[src/rtl/mips_pkg.sv]
// Shared MIPS front-end definitions: fetch FSM encoding, IF/ID record and
// the default reset vector / bubble instruction.
package mips_pkg;

  localparam logic [31:0] DEF_RESET_VECTOR = 32'hBFC00000;
  localparam logic [31:0] DEF_NOP_INSTR    = 32'h00000000;

  typedef enum logic [1:0] {
    ST_IDLE   = 2'd0,
    ST_REQ    = 2'd1,
    ST_WAIT   = 2'd2,
    ST_HALTED = 2'd3
  } fetch_state_e;

  typedef struct packed {
    logic [31:0] instr;
    logic [31:0] pc;
    logic [31:0] pc_plus4;
    logic        valid;
  } if_id_t;

endpackage

[src/rtl/fetch_buffer.sv]
// One-entry skid buffer for fetched instructions that arrive while IF/ID is
// held, plus the pending-redirect register for branches raised while the PC
// is frozen. push/pop and set/clear are mutually exclusive by construction
// in the parent.
module fetch_buffer (
  input  logic        clk,
  input  logic        reset,
  input  logic        push,
  input  logic [31:0] push_instr,
  input  logic        pop,
  output logic        buf_valid,
  output logic [31:0] buf_instr,
  input  logic        redir_set,
  input  logic [31:0] redir_target,
  input  logic        redir_clear,
  output logic        pend_valid,
  output logic [31:0] pend_target
);

  // Skid entry: filled by a response IF/ID could not take, drained first.
  always_ff @(posedge clk or posedge reset) begin
    if (reset) begin
      buf_valid <= 1'b0;
      buf_instr <= '0;
    end else if (push) begin
      buf_valid <= 1'b1;
      buf_instr <= push_instr;
    end else if (pop) begin
      buf_valid <= 1'b0;
    end
  end

  // Pending redirect: newest target wins, consumed by the next PC update.
  always_ff @(posedge clk or posedge reset) begin
    if (reset) begin
      pend_valid  <= 1'b0;
      pend_target <= '0;
    end else if (redir_clear) begin
      pend_valid  <= 1'b0;
    end else if (redir_set) begin
      pend_valid  <= 1'b1;
      pend_target <= redir_target;
    end
  end

endmodule

[src/rtl/fetch_stage.sv]
// MIPS instruction fetch stage: PC, memory-request FSM and IF/ID register.
// Optional macro FETCH_HALT_ON_ZERO_EN: a launch toward address 0 halts the
// CPU (HALTED, active=0) instead of fetching; without it address 0 is
// fetched normally and active is tied high.
// The hazard unit is expected to assert PCWrite together with IF_ID_Write;
// an instruction entering IF/ID with PCWrite=0 leaves the PC in place, so
// the same address is fetched again.
module fetch_stage
  import mips_pkg::*;
#(
  parameter logic [31:0] RESET_VECTOR = DEF_RESET_VECTOR,
  parameter logic [31:0] NOP_INSTR    = DEF_NOP_INSTR
) (
  input  logic        clk,
  input  logic        reset,
  input  logic        PCWrite,
  input  logic        IF_ID_Write,
  input  logic        FetchMemSel,
  input  logic        branch_taken,
  input  logic [31:0] branch_target,
  output logic [31:0] mem_address,
  output logic        mem_read,
  input  logic        mem_waitrequest,
  input  logic [31:0] mem_readdata,
  output logic [31:0] IF_ID_Instruction,
  output logic [31:0] IF_ID_PC,
  output logic [31:0] IF_ID_PC_plus4,
  output logic        fetch_valid,
  output logic        active
);

  fetch_state_e state, state_nx;
  logic [31:0]  pc, pc_nx, pc_plus4;
  if_id_t       ifid;
  logic         accept, avail, enter, pc_upd, launch;
  logic [31:0]  avail_data;
  logic         buf_valid, pend_valid;
  logic [31:0]  buf_instr, pend_target;

  // mem_read is decoded from state so an async reset drops it at once.
  assign mem_read    = (state == ST_REQ) || (state == ST_WAIT);
  assign mem_address = pc;
  assign accept      = mem_read && !mem_waitrequest;

  // The buffered word is always older than anything in flight.
  assign avail      = buf_valid || accept;
  assign avail_data = buf_valid ? buf_instr : mem_readdata;
  assign enter      = IF_ID_Write && avail;
  assign pc_upd     = enter && PCWrite;
  assign pc_plus4   = pc + 32'd4;

  fetch_buffer u_buf (
    .clk          (clk),
    .reset        (reset),
    .push         (accept && !IF_ID_Write),
    .push_instr   (mem_readdata),
    .pop          (buf_valid && IF_ID_Write),
    .buf_valid    (buf_valid),
    .buf_instr    (buf_instr),
    .redir_set    (branch_taken && !pc_upd),
    .redir_target (branch_target),
    .redir_clear  (pc_upd),
    .pend_valid   (pend_valid),
    .pend_target  (pend_target)
  );

  // Next PC: a live branch beats a pending one, otherwise sequential.
  always_comb begin
    pc_nx = pc;
    if (pc_upd) begin
      if (branch_taken)    pc_nx = branch_target;
      else if (pend_valid) pc_nx = pend_target;
      else                 pc_nx = pc_plus4;
    end
  end

  // Launch a new request: from IDLE with an empty buffer, or back-to-back on
  // an accept that goes straight into IF/ID (keeps one fetch per cycle).
  always_comb begin
    launch = 1'b0;
    case (state)
      ST_IDLE:         launch = FetchMemSel && !buf_valid;
      ST_REQ, ST_WAIT: launch = accept && IF_ID_Write && FetchMemSel;
      default:         launch = 1'b0;
    endcase
  end

  // FSM next state; an in-flight request ignores FetchMemSel until accepted.
  always_comb begin
    state_nx = state;
    case (state)
      ST_IDLE:         if (launch) state_nx = ST_REQ;
      ST_REQ, ST_WAIT: state_nx = accept ? (launch ? ST_REQ : ST_IDLE) : ST_WAIT;
`ifdef FETCH_HALT_ON_ZERO_EN
      ST_HALTED:       state_nx = ST_HALTED;
`endif
      default:         state_nx = ST_IDLE;
    endcase
`ifdef FETCH_HALT_ON_ZERO_EN
    if (launch && (pc_nx == 32'd0)) state_nx = ST_HALTED;
`endif
  end

`ifdef FETCH_HALT_ON_ZERO_EN
  assign active = (state != ST_HALTED);
`else
  assign active = 1'b1;
`endif

  // State and PC registers.
  always_ff @(posedge clk or posedge reset) begin
    if (reset) begin
      state <= ST_IDLE;
      pc    <= RESET_VECTOR;
    end else begin
      state <= state_nx;
      pc    <= pc_nx;
    end
  end

  // IF/ID: real instruction when one is available, else a bubble; holds
  // while IF_ID_Write=0.
  always_ff @(posedge clk or posedge reset) begin
    if (reset) begin
      ifid.instr    <= NOP_INSTR;
      ifid.pc       <= '0;
      ifid.pc_plus4 <= '0;
      ifid.valid    <= 1'b0;
    end else if (IF_ID_Write) begin
      if (avail) begin
        ifid.instr    <= avail_data;
        ifid.pc       <= pc;
        ifid.pc_plus4 <= pc_plus4;
        ifid.valid    <= 1'b1;
      end else begin
        ifid.instr    <= NOP_INSTR;
        ifid.valid    <= 1'b0;
      end
    end
  end

  assign IF_ID_Instruction = ifid.instr;
  assign IF_ID_PC          = ifid.pc;
  assign IF_ID_PC_plus4    = ifid.pc_plus4;
  assign fetch_valid       = ifid.valid;

endmodule

[config.mk]
export PLATFORM = asap7
export DESIGN_NAME = fetch_stage
export DESIGN_NICKNAME = d
export VERILOG_FILES = /design/src/rtl/mips_pkg.sv /design/src/rtl/fetch_buffer.sv /design/src/rtl/fetch_stage.sv
export SDC_FILE = /design/constraint.sdc
export NUM_CORES = 1
export LEC_CHECK = 0
export BUFFER_PORTS_ARGS = -buffer_cell BUFx4_ASAP7_75t_R
export CAP_MARGIN = 25
export CORE_MARGIN = 1
export CORE_UTILIZATION = 57
export CORNER = TC
export DETAILED_ROUTE_END_ITERATION = 16
export PLACE_DENSITY = 0.82
export SYNTH_ARGS = -nofsm -noshare
export SYNTH_HDL_FRONTEND = slang
export SYNTH_SLANG_ARGS = --single-unit
[constraint.sdc]
# times in ps, capacitances in fF
create_clock -name clk -period 1163 [get_ports clk]
set_input_delay 174.45 -clock clk [delete_from_list [all_inputs] [get_ports clk]]
set_output_delay 174.45 -clock clk [all_outputs]
set_load 2 [all_outputs]
==> flow_metrics.py, run 1 <==
metrics = {
    "timing": {
        "finalHoldViolCount": 0,
        "fin_crit_sh_pct": 48.5,
        "timing.hold.ws_ps": 59.1,
        "finalMaxSlewViolations": 0,
        "finalWorstSetupSlack_ps": 599,
        "worst_pin_slew_ps": 258,
        "fin_skew_ps": 7.17,
        "relSlewSlack_pct": 19.4,
        "max_freq_mhz": 1770,
        "setup_tns_ps": 0,
        "finalSetupViolCount": 0,
        "rsz0062_at_grt": "false",
        "finalCriticalPeriod_ps": 564,
    },
    "route": {
        "routed_wl_um": 3210,
        "via_count": 10800,
        "dr_wl_m4_um": 418,
        "drt_iter0_markers": 279,
        "m3_length_um": 1560,
        "post_drt_wl_per_cell_um": 2.15,
        "final_antenna_net_count": 0,
        "drc": 0,
        "drt-m2-wl_um": 1140,
        "drt_pass1_iterations": 4,
        "avgViaCountPerCell": 7.25,
    },
    "yosys": {
        "ys_ff_latch": 195,
        "syn_avg_cell_area_sq_um": 0.144,
        "yosysTopAreaCell": "DFFASRHQNx1",
        "synthDistinctLibCells": 30,
        "yosys-top-cells-area": "DFFASRHQNx1, OA21x2, NAND2x1",
        "netlist_area_sq_um": 148,
        "synthCells": 1026,
        "yosys_warnings": 1,
        "yosysSeqAreaShare_pct": 50.1,
        "netlist.area_leader.share_pct": 50.1,
    },
    "floorplan": {
        "die_y_um": 18.1,
        "pin_count": 202,
        "core_area_sq_um": 255,
        "std_cell_rows": 59,
        "start_util_pct": 57.8,
        "dieArea_sq_um": 327,
        "die_w_um": 18.1,
    },
    "placed_design": {
        "routabilityCongestion": 0.548,
        "port_buffers": 200,
        "hpwl_um": 2260,
        "place_ws_ps": 583,
        "place_inst": 1461,
    },
    "min_path": {
        "whs_path_depth": 1,
        "min_to": "mem_address[0]$_DFFE_PP0P_",
        "holdCritPathClass": "reg -> reg",
        "min_from": "mem_address[0]$_DFFE_PP0P_",
    },
    "pwr": {
        "irDropWorstVdd_mv": 2.67,
        "sequentialPowerShare_pct": 36.9,
        "swShare_pct": 37.1,
        "power.switching_w": 0.000378,
        "combinationalPowerShare_pct": 47.9,
        "p_per_area_mw_per_mm2": 5670,
        "internal-power_w": 0.000642,
        "finalPower_w": 0.00102,
        "leakagePower_nw": 123,
        "p_clk_share_pct": 15.2,
    },
    "setup_path": {
        "rr_worst_depth": 6,
        "start_kind": "flip-flop",
        "timing.rr.start": "u_buf.buf_valid$_DFFE_PP0P_",
        "cp.required_ps": 1225,
        "crit_type": "reg -> reg",
        "cp_max_fo": 57,
        "reg2reg_to": "IF_ID_PC_plus4[31]$_DFFE_PP0P_",
        "setup.worst_path.end_class": "flip-flop",
        "rrSetupSlack_ps": 599,
        "cp.arrival_ps": 626,
    },
    "cts": {
        "htreeDepth": 4,
        "cts_root_buffer": "BUFx4",
        "cts_resized": 0,
        "clk_latency_ps": 87,
        "cts_max_path_buffers": 2,
        "cts.hold.buffers_added": 0,
        "cts_tree": "done",
        "clkTransAtPathRegs_ps": 20,
        "postCtsSetupBuffers": 0,
        "clock-sinks": 195,
        "cts_buffers": 17,
    },
    "global_routing": {
        "groute.usage.overall_pct": 11.8,
        "grt_pass1_wl_um": 5040,
        "grt_pass1_vias": 9581,
        "grt-ovfl-total": 0,
        "grt_max_degree": 132,
    },
    "cells_and_area": {
        "mostFrequentLayoutCells": "BUFx4, TIEHIx1, DFFASRHQNx1",
        "fin_cells": 1492,
        "fillCellCount": 1368,
        "diodes": 0,
        "nets": 1433,
        "syn2layout_area_growth_pct": 21.9,
        "layout_commonest_cell": "BUFx4",
        "drive_gt1_share_pct": 30.4,
    },
    "outcome": {
        "status": "finished, final reports clean",
    },
    "job": {
        "maxCapViolations": 0,
    },
}
==> worst max-delay path by stage <==
stage / startpoint / end / slack, ps
global route: u_buf.buf_valid$_DFFE_PP0P_ / IF_ID_PC_plus4[20]$_DFFE_PP0P_ / 579
floorplan: reset / mem_address[22]$_DFFE_PP1P_ / 234
CTS: u_buf.buf_valid$_DFFE_PP0P_ / IF_ID_PC_plus4[20]$_DFFE_PP0P_ / 615
detailed placement: branch_taken / u_buf.pend_target[22]$_DFFE_PP0P_ / 583
global placement: branch_taken / u_buf.pend_target[24]$_DFFE_PP0P_ / 588
finish: u_buf.buf_valid$_DFFE_PP0P_ / IF_ID_PC_plus4[31]$_DFFE_PP0P_ / 599
==> Yosys cell counts <==
master / n
BUFx3: 4
INVx1: 144
OA21x2: 106
OAI22x1: 18
XNOR2x2: 15
NAND2x1: 95
AOI22x1: 1
NOR3x1: 1
NOR2x1: 35
AO22x1: 36
OR5x1: 9
AND4x1: 2
AO221x1: 3
OR4x1: 17
AO32x1: 7
AO21x1: 68
DFFASRHQNx1: 195
AND2x2: 24
OA211x2: 23
OR3x1: 84
OR2x2: 8
AND3x1: 15
AO31x2: 2
BUFx6f: 1
AOI21x1: 18
TIEHIx1: 1
OAI21x1: 9
NAND3x1: 4
BUFx2: 80
AOI211x1: 1
==> worst max-delay path, cell delays in order, from the launching register on <==
cell and delay (ps):
DFFASRHQNx1 99, BUFx3 89, OAI21x1 83, AND2x2 95
BUFx3 69, AND4x1 41, AOI211x1 14
==> state kept, by name, summed over array words and instances, names as in the netlist <==
| name | cells |
|---|---|
| u_buf.buf_valid | 1 |
| u_buf.pend_valid | 1 |
| state | 2 |
| IF_ID_PC_plus4 | 30 |
| IF_ID_PC | 32 |
| u_buf.buf_instr | 32 |
| u_buf.pend_target | 32 |
| mem_address | 32 |
| fetch_valid | 1 |
| IF_ID_Instruction | 32 |
==> metrics by stage <==
stage          cell area [sq um]  util [%]
2_1_floorplan                156         -
3_3_place_gp                 174      68.3
3_5_place_dp                 174      68.3
4_1_cts                      180      70.5
5_1_grt                      180      70.5
6_report                     180      70.5
==> metal layers <==
layer,GRT usage (%),part of all wire [%]
M6,0,0
M5,2.43,2.9
M2,30.0,35
M7,0,0
M3,22.9,49
M4,3.26,13
==> cell families (layout without fill, tap and decap cells) <==
kind of cell | Yosys count | in the layout | share of synthesized area (%)
other | 1 | 196 | 0.0296
and+or+nand+nor | 294 | 294 | 18.0
AOI/OAI and AO/OA | 292 | 292 | 21.7
buffers and inverters | 229 | 382 | 8.55
xor gates and xnor gates | 15 | 15 | 1.63
DFF | 195 | 195 | 50.1
==> final cells by class <==
| cell class | instances | area, sq um | area share (%) |
|---|---|---|---|
| clock buffer | 19 | 3.75 | 2.08 |
| timing repair buffer | 207 | 21.1 | 11.7 |
| multi-input combinational | 601 | 61.0 | 33.9 |
| tap | 118 | 3.44 | 1.91 |
| clock inverter | 12 | 1.79 | 0.996 |
| tie | 196 | 8.57 | 4.76 |
| sequential | 195 | 73.9 | 41.1 |
| inverter | 144 | 6.36 | 3.53 |
==> power by group through the flow <==
stage / Sequential, W / Clock [W] / Combinational, W
after floorplan: 0.000366 / 0 / 0.000356
after global placement: 0.000379 / 0 / 0.000483
after detailed placement: 0.000380 / 0 / 0.000488
after CTS: 0.000376 / 0.000155 / 0.000489
after global routing: 0.000381 / 0.000161 / 0.000510
final: 0.000376 / 0.000155 / 0.000489
Power figures use the tool's default switching activity.
==> inputs of run 2 (changes only) <==
Settings changed: ABC_AREA from default to 1, CORE_UTILIZATION 57 to 52, PLACE_DENSITY 0.82 to 0.79.
Clock period 1163 ps to 500 ps, I/O delays scaled along.
==> run 2 against run 1 <==
Effect of this change: clock skew rose by 0.35 ps; first-iteration DRC count fell by 15%; final cell count grew 5.7%; combinational power is 150% higher; non-clock buffer count up 7; setup slack got worse by 490 ps; critical path depth up 2; synthesized cell count increased by 5.2%; sequential share of layout area shrank 1.3 points; sequential cell count unchanged; highest routed layer unchanged.
==> flow_metrics.py, run 2 <==
metrics = {
    "cts": {
        "cts_tree": "done",
        "cts.hold.buffers_added": 0,
        "cts_root_buffer": "BUFx4",
        "clk_latency_ps": 89,
        "postCtsSetupBuffers": 0,
        "cts_max_path_buffers": 2,
        "htreeDepth": 4,
        "clkTransAtPathRegs_ps": 18,
        "cts_buffers": 17,
        "clock-sinks": 195,
        "cts_resized": 0,
    },
    "pwr": {
        "power.switching_w": 0.000965,
        "sequentialPowerShare_pct": 35.8,
        "internal-power_w": 0.00147,
        "irDropWorstVdd_mv": 5.20,
        "p_per_area_mw_per_mm2": 13100,
        "combinationalPowerShare_pct": 49.4,
        "swShare_pct": 39.6,
        "p_clk_share_pct": 14.8,
        "leakagePower_nw": 122,
    },
    "cells_and_area": {
        "final_cell_area_sq_um": 186,
        "drive_gt1_share_pct": 22.0,
        "layout_commonest_cell": "BUFx4",
        "diodes": 0,
        "syn2layout_area_growth_pct": 22.7,
        "mostFrequentLayoutCells": "BUFx4, TIEHIx1, DFFASRHQNx1",
        "nets": 1511,
    },
    "setup_path": {
        "start_kind": "flip-flop",
        "setup.worst_path.end_class": "flip-flop",
        "crit_type": "reg -> reg",
        "crit_path_frequent_cell": "BUFx3",
        "crit_chain": "XOR2x2 -> NAND2x2 -> NAND2x1 -> BUFx3 -> AND2x4 -> BUFx3 -> NOR2x1 -> AOI21x1",
        "timing.rr.start": "state[0]$_DFFE_PP0P_",
        "cp_max_fo": 60,
        "critPathMaxStageDelay_ps": 76,
        "worstSetupStartpoint": "state[0]$_DFFE_PP0P_",
        "cp.required_ps": 564,
        "cp.arrival_ps": 458,
        "critPathSlowestCell": "BUFx3",
    },
    "floorplan": {
        "start_util_pct": 53.1,
        "die_y_um": 19.1,
        "die_w_um": 19.1,
        "pin_count": 202,
        "core_area_sq_um": 285,
        "std_cell_rows": 62,
        "dieArea_sq_um": 363,
    },
    "yosys": {
        "yosysSeqAreaShare_pct": 48.9,
        "yosys_warnings": 1,
        "yosys-top-cells-area": "DFFASRHQNx1, NOR2x1, AO21x1",
        "synth_ff_type": "DFFASRHQNx1",
        "synthCells": 1079,
        "synth.most_common_cell": "DFFASRHQNx1",
        "netlist.area_leader.share_pct": 48.9,
        "synthTopCellsByCount": "DFFASRHQNx1, INVx1, NOR2x1",
        "ys_ff_latch": 195,
        "netlist_area_sq_um": 151,
        "yosysTopAreaCell": "DFFASRHQNx1",
        "synthDistinctLibCells": 27,
        "syn_avg_cell_area_sq_um": 0.140,
        "async_flop_share_pct": 100,
    },
    "global_routing": {
        "busiest_layer": "M2",
        "grt_pass1_wl_um": 4980,
        "grtUsagem4_pct": 2.86,
        "grt_pass1_vias": 9437,
        "m3_usage_pct": 20.1,
        "grt_util_m2_pct": 27.0,
        "grt-ovfl-total": 0,
        "grt_max_degree": 84,
        "groute.usage.overall_pct": 10.7,
    },
    "route": {
        "post_drt_wl_per_cell_um": 1.99,
        "drt_pass1_iterations": 6,
        "drt_iter0_markers": 238,
        "avgViaCountPerCell": 6.78,
        "drc": 0,
        "final_antenna_net_count": 0,
        "via_count": 10700,
        "routed_wl_um": 3150,
    },
    "min_path": {
        "min_from": "FetchMemSel",
        "holdCritPathClass": "in -> reg",
    },
    "placed_design": {
        "place_area_sq_um": 180,
        "port_buffers": 200,
        "hpwl_um": 2360,
        "routabilityCongestion": 0.569,
    },
    "timing": {
        "finalMaxSlewViolations": 0,
        "max_freq_mhz": 2540,
        "setup_tns_ps": 0,
        "finalCriticalPeriod_ps": 394,
        "relSlewSlack_pct": 18.2,
        "worst_pin_slew_ps": 262,
        "fin_skew_ps": 7.52,
        "finalSetupViolCount": 0,
        "fin_crit_sh_pct": 78.8,
        "rsz0062_at_grt": "false",
        "finalHoldViolCount": 0,
    },
    "job": {
        "maxCapViolations": 0,
    },
    "outcome": {
        "status": "finished, final reports clean",
    },
}
[run 2: cells by family after synthesis]
| logic type | Yosys count | synth area share, % |
|---|---|---|
| buffers and inverters | 238 | 8.44 |
| XOR/XNOR | 15 | 1.59 |
| AO/OA/AOI/OAI | 286 | 20.2 |
| flip-flops | 195 | 48.9 |
| other | 1 | 0.0289 |
| AND/OR/NAND/NOR | 344 | 20.9 |
[run 2: per-layer routing]
metal,vias to the layer above,routed length (um)
M7,-,0
M6,0,0
M5,0,109
M4,133,348
M3,743,1490
M2,5858,1200
M1,3954,-
[run 2: final timing paths]
kind                                                     to  slack, ps  cells past startpoint
min                                    state[0]$_DFFE_PP0P_         12                      2
max in group asynchronous       mem_address[31]$_DFFE_PP1P_        324                      3
max reg2reg                  IF_ID_PC_plus4[26]$_DFFE_PP0P_        106                      8
min in group asynchronous    u_buf.buf_instr[7]$_DFFE_PP0P_         20                      3
min reg2reg                u_buf.pend_target[6]$_DFFE_PP0P_         56                      1
max                          IF_ID_PC_plus4[26]$_DFFE_PP0P_        106                      8
[run 2: power groups by stage]
stage	Sequential (W)	Combinational, W	Clock, W
floorplan	0.000860	0.000873	0
global placement	0.000879	0.00119	0
detailed placement	0.000883	0.00121	0
CTS	0.000872	0.00121	0.000364
global route	0.000884	0.00126	0.000379
finish	0.000872	0.00120	0.000360
[run 2: stage by stage]
step	utilization [%]	worst slack, ps	power (W)	hold WS (ps)	instances
2_1_floorplan	-	46.4	0.00173	54.8	1274
3_3_place_gp	63.2	105	0.00207	56.1	1544
3_5_place_dp	63.2	100	0.00209	56.7	1544
4_1_cts	65.2	108	0.00244	9.37	1576
5_1_grt	65.2	92.0	0.00252	5.84	1577
6_report	65.2	106	0.00244	12.1	1577
[run 2: layout make-up]
cell class              count  area (sq um)
fillers                  1560          99.0
flip-flops and latches    195          73.9
multi-input cells         645          64.6
repair buffers            214          21.9
tie cells                 196          8.57
inverters                 171          7.55
clock buffers              19          3.75
well taps                 124          3.62
clock inverters            13          1.82
[run 2: worst max-delay path: cells and delay by family, from the launching register on]
| family | cells | cell delay [ps] |
|---|---|---|
| AO/OA/AOI/OAI | 1 | 18 |
| AND/OR/NAND/NOR | 4 | 105 |
| buffers and inverters | 2 | 116 |
| XOR/XNOR | 1 | 46 |
| flip-flops | 1 | 64 |
==> inputs of run 3 (changes only) <==
Settings changed: ABC_AREA 1 to 0, CORE_UTILIZATION 52 to 57, PLACE_DENSITY 0.79 to 0.82.
Clock period 500 ps to 382 ps, I/O delays scaled along.
==> run 3 against run 2 <==
Effect of this change: clock power grew 28%; routed wire length up 6.3%; non-clock buffer count grew 86; sequential power is 27% higher; power rose by 30%; hold slack got worse by 9.8 ps; clock-buffer cell count stayed put; fmax increased by 9.4%; die area fell by 9.9%; utilization is 8.4 points higher; clock skew increased by 1.7 ps.
==> flow_metrics.py, run 3 (synthesis gave the netlist of run 1 again) <==
metrics = {
    "timing": {
        "fin_skew_ps": 9.21,
        "finalMaxSlewViolations": 0,
        "worst_pin_slew_ps": 213,
        "relSlewSlack_pct": 33.5,
        "finalCriticalPeriod_ps": 360,
        "finalHoldViolCount": 0,
        "max_freq_mhz": 2780,
        "fin_crit_sh_pct": 94.3,
        "setup_tns_ps": 0,
        "finalSetupViolCount": 0,
        "rsz0062_at_grt": "false",
        "finalWorstSetupSlack_ps": 21.7,
    },
    "placed_design": {
        "place_inst": 1488,
        "place_ws_ps": 26.2,
        "routabilityCongestion": 0.582,
        "place_area_sq_um": 177,
        "port_buffers": 200,
        "hpwl_um": 2370,
    },
    "global_routing": {
        "grt-ovfl-total": 0,
        "groute.usage.overall_pct": 12.3,
        "grt_pass1_wl_um": 5230,
        "grt_max_degree": 68,
        "grt_pass1_vias": 9922,
    },
    "cts": {
        "htreeDepth": 4,
        "clkTransAtPathRegs_ps": 19,
        "cts_buffers": 17,
        "clk_latency_ps": 89,
        "cts_tree": "done",
        "clock-sinks": 195,
        "cts_resized": 0,
        "cts.hold.buffers_added": 41,
        "cts_root_buffer": "BUFx4",
        "postCtsSetupBuffers": 0,
        "cts_max_path_buffers": 2,
    },
    "setup_path": {
        "critPathSlowestCell": "DFFASRHQNx1",
        "cp_max_fo": 22,
        "cp.required_ps": 446,
        "crit_path_frequent_cell": "OR5x1",
        "rrSetupSlack_ps": 22,
        "setup.worst_path.end_class": "flip-flop",
        "rr_worst_depth": 6,
        "reg2reg_to": "mem_address[21]$_DFFE_PP0P_",
        "timing.rr.start": "mem_address[5]$_DFFE_PP0P_",
        "start_kind": "flip-flop",
        "crit_type": "reg -> reg",
        "critPathMaxStageDelay_ps": 65,
        "cp.arrival_ps": 424,
        "crit_chain": "OR5x1 -> OR5x1 -> BUFx6f -> OR5x1 -> OA211x2 -> OAI22x1",
    },
    "outcome": {
        "status": "finished, final reports clean",
    },
    "route": {
        "drt_pass1_iterations": 4,
        "drc": 0,
        "final_antenna_net_count": 0,
        "drt_iter0_markers": 328,
        "via_count": 11200,
        "post_drt_wl_per_cell_um": 2.11,
        "routed_wl_um": 3340,
        "avgViaCountPerCell": 7.09,
    },
    "cells_and_area": {
        "final-seq-area_sq_um": 73.9,
        "syn2layout_area_growth_pct": 27.4,
        "drive_gt1_share_pct": 34.8,
        "diodes": 0,
        "fillCellCount": 1313,
        "layout_commonest_cell": "BUFx4",
        "mostFrequentLayoutCells": "BUFx4, TIEHIx1, DFFASRHQNx1",
        "final_cell_area_sq_um": 188,
        "fin_cells": 1585,
        "nets": 1526,
        "multi_input_area_sq_um": 61.0,
    },
    "floorplan": {
        "dieArea_sq_um": 327,
        "std_cell_rows": 59,
        "core_area_sq_um": 255,
        "start_util_pct": 57.8,
        "pin_count": 202,
        "die_y_um": 18.1,
        "die_w_um": 18.1,
    },
    "pwr": {
        "irDropWorstVdd_mv": 7.52,
        "p_per_area_mw_per_mm2": 16800,
        "finalPower_w": 0.00316,
        "leakagePower_nw": 132,
    },
    "min_path": {
        "holdCritPathClass": "in -> async",
    },
    "job": {
        "maxCapViolations": 0,
    },
}
run 3: changes by cell type in the layout (fill, tap and decap cells not counted), moves of 24 or more:
cell	change
OR3x1	+84
OAI21x1	-40
AND3x1	-26
BUFx2	+66
NOR2x1	-131
AO21x1	-79
INVx1	-27
AO22x2	-24
OA21x2	+104
run 3: power by group:
group          internal (W)  total (W)  switching [W]  leakage, nW
Combinational      0.000815    0.00159       0.000771         90.4
Clock              0.000216   0.000462       0.000246         7.13
Sequential         0.000956    0.00111       0.000152         34.5
Total               0.00199    0.00316        0.00117          132
run 3: worst max-delay path: cells and delay by family, from the launching register on:
| family | cells | cell delay (ps) |
|---|---|---|
| buffers and inverters | 1 | 31 |
| flip-flops | 1 | 65 |
| AND/OR/NAND/NOR | 3 | 186 |
| AO/OA/AOI/OAI | 2 | 54 |
run 3: layout make-up:
cell class | instances | area share (%)
flip-flops and latches | 195 | 39.3
well taps | 118 | 1.83
inverters | 144 | 3.39
tie cells | 196 | 4.56
multi-input cells | 601 | 32.5
repair buffers | 300 | 15.4
clock inverters | 12 | 1.16
clock buffers | 19 | 1.92
run 3: layer usage:
| metal | track usage [%] | up-vias | wire length, um |
|---|---|---|---|
| M7 | 0 | - | 0 |
| M6 | 0 | 0 | 0 |
| M5 | 2.89 | 2 | 114 |
| M4 | 3.44 | 138 | 463 |
| M3 | 23.4 | 919 | 1600 |
| M2 | 31.2 | 6098 | 1170 |
| M1 | - | 4082 | - |
run 3: through the flow:
| step | util (%) | hold slack, ps |
|---|---|---|
| after CTS | 72.9 | 0.0384 |
| after global placement | 69.4 | 57.5 |
| after floorplan | - | 55.1 |
| after detailed placement | 69.4 | 58.0 |
| final | 73.6 | 2.26 |
| after global routing | 73.6 | 0.276 |
run 3: worst max path at each step:
stage	start	endpoint	slack [ps]	cells past startpoint
after floorplan	mem_address[3]$_DFFE_PP0P_	mem_address[31]$_DFFE_PP1P_	23	8
after detailed placement	mem_address[5]$_DFFE_PP0P_	mem_address[21]$_DFFE_PP0P_	26	6
after CTS	mem_address[5]$_DFFE_PP0P_	mem_address[21]$_DFFE_PP0P_	22	6
final	mem_address[5]$_DFFE_PP0P_	mem_address[21]$_DFFE_PP0P_	22	6
after global placement	mem_address[5]$_DFFE_PP0P_	mem_address[21]$_DFFE_PP0P_	30	6
after global routing	mem_address[5]$_DFFE_PP0P_	mem_address[21]$_DFFE_PP0P_	14	6
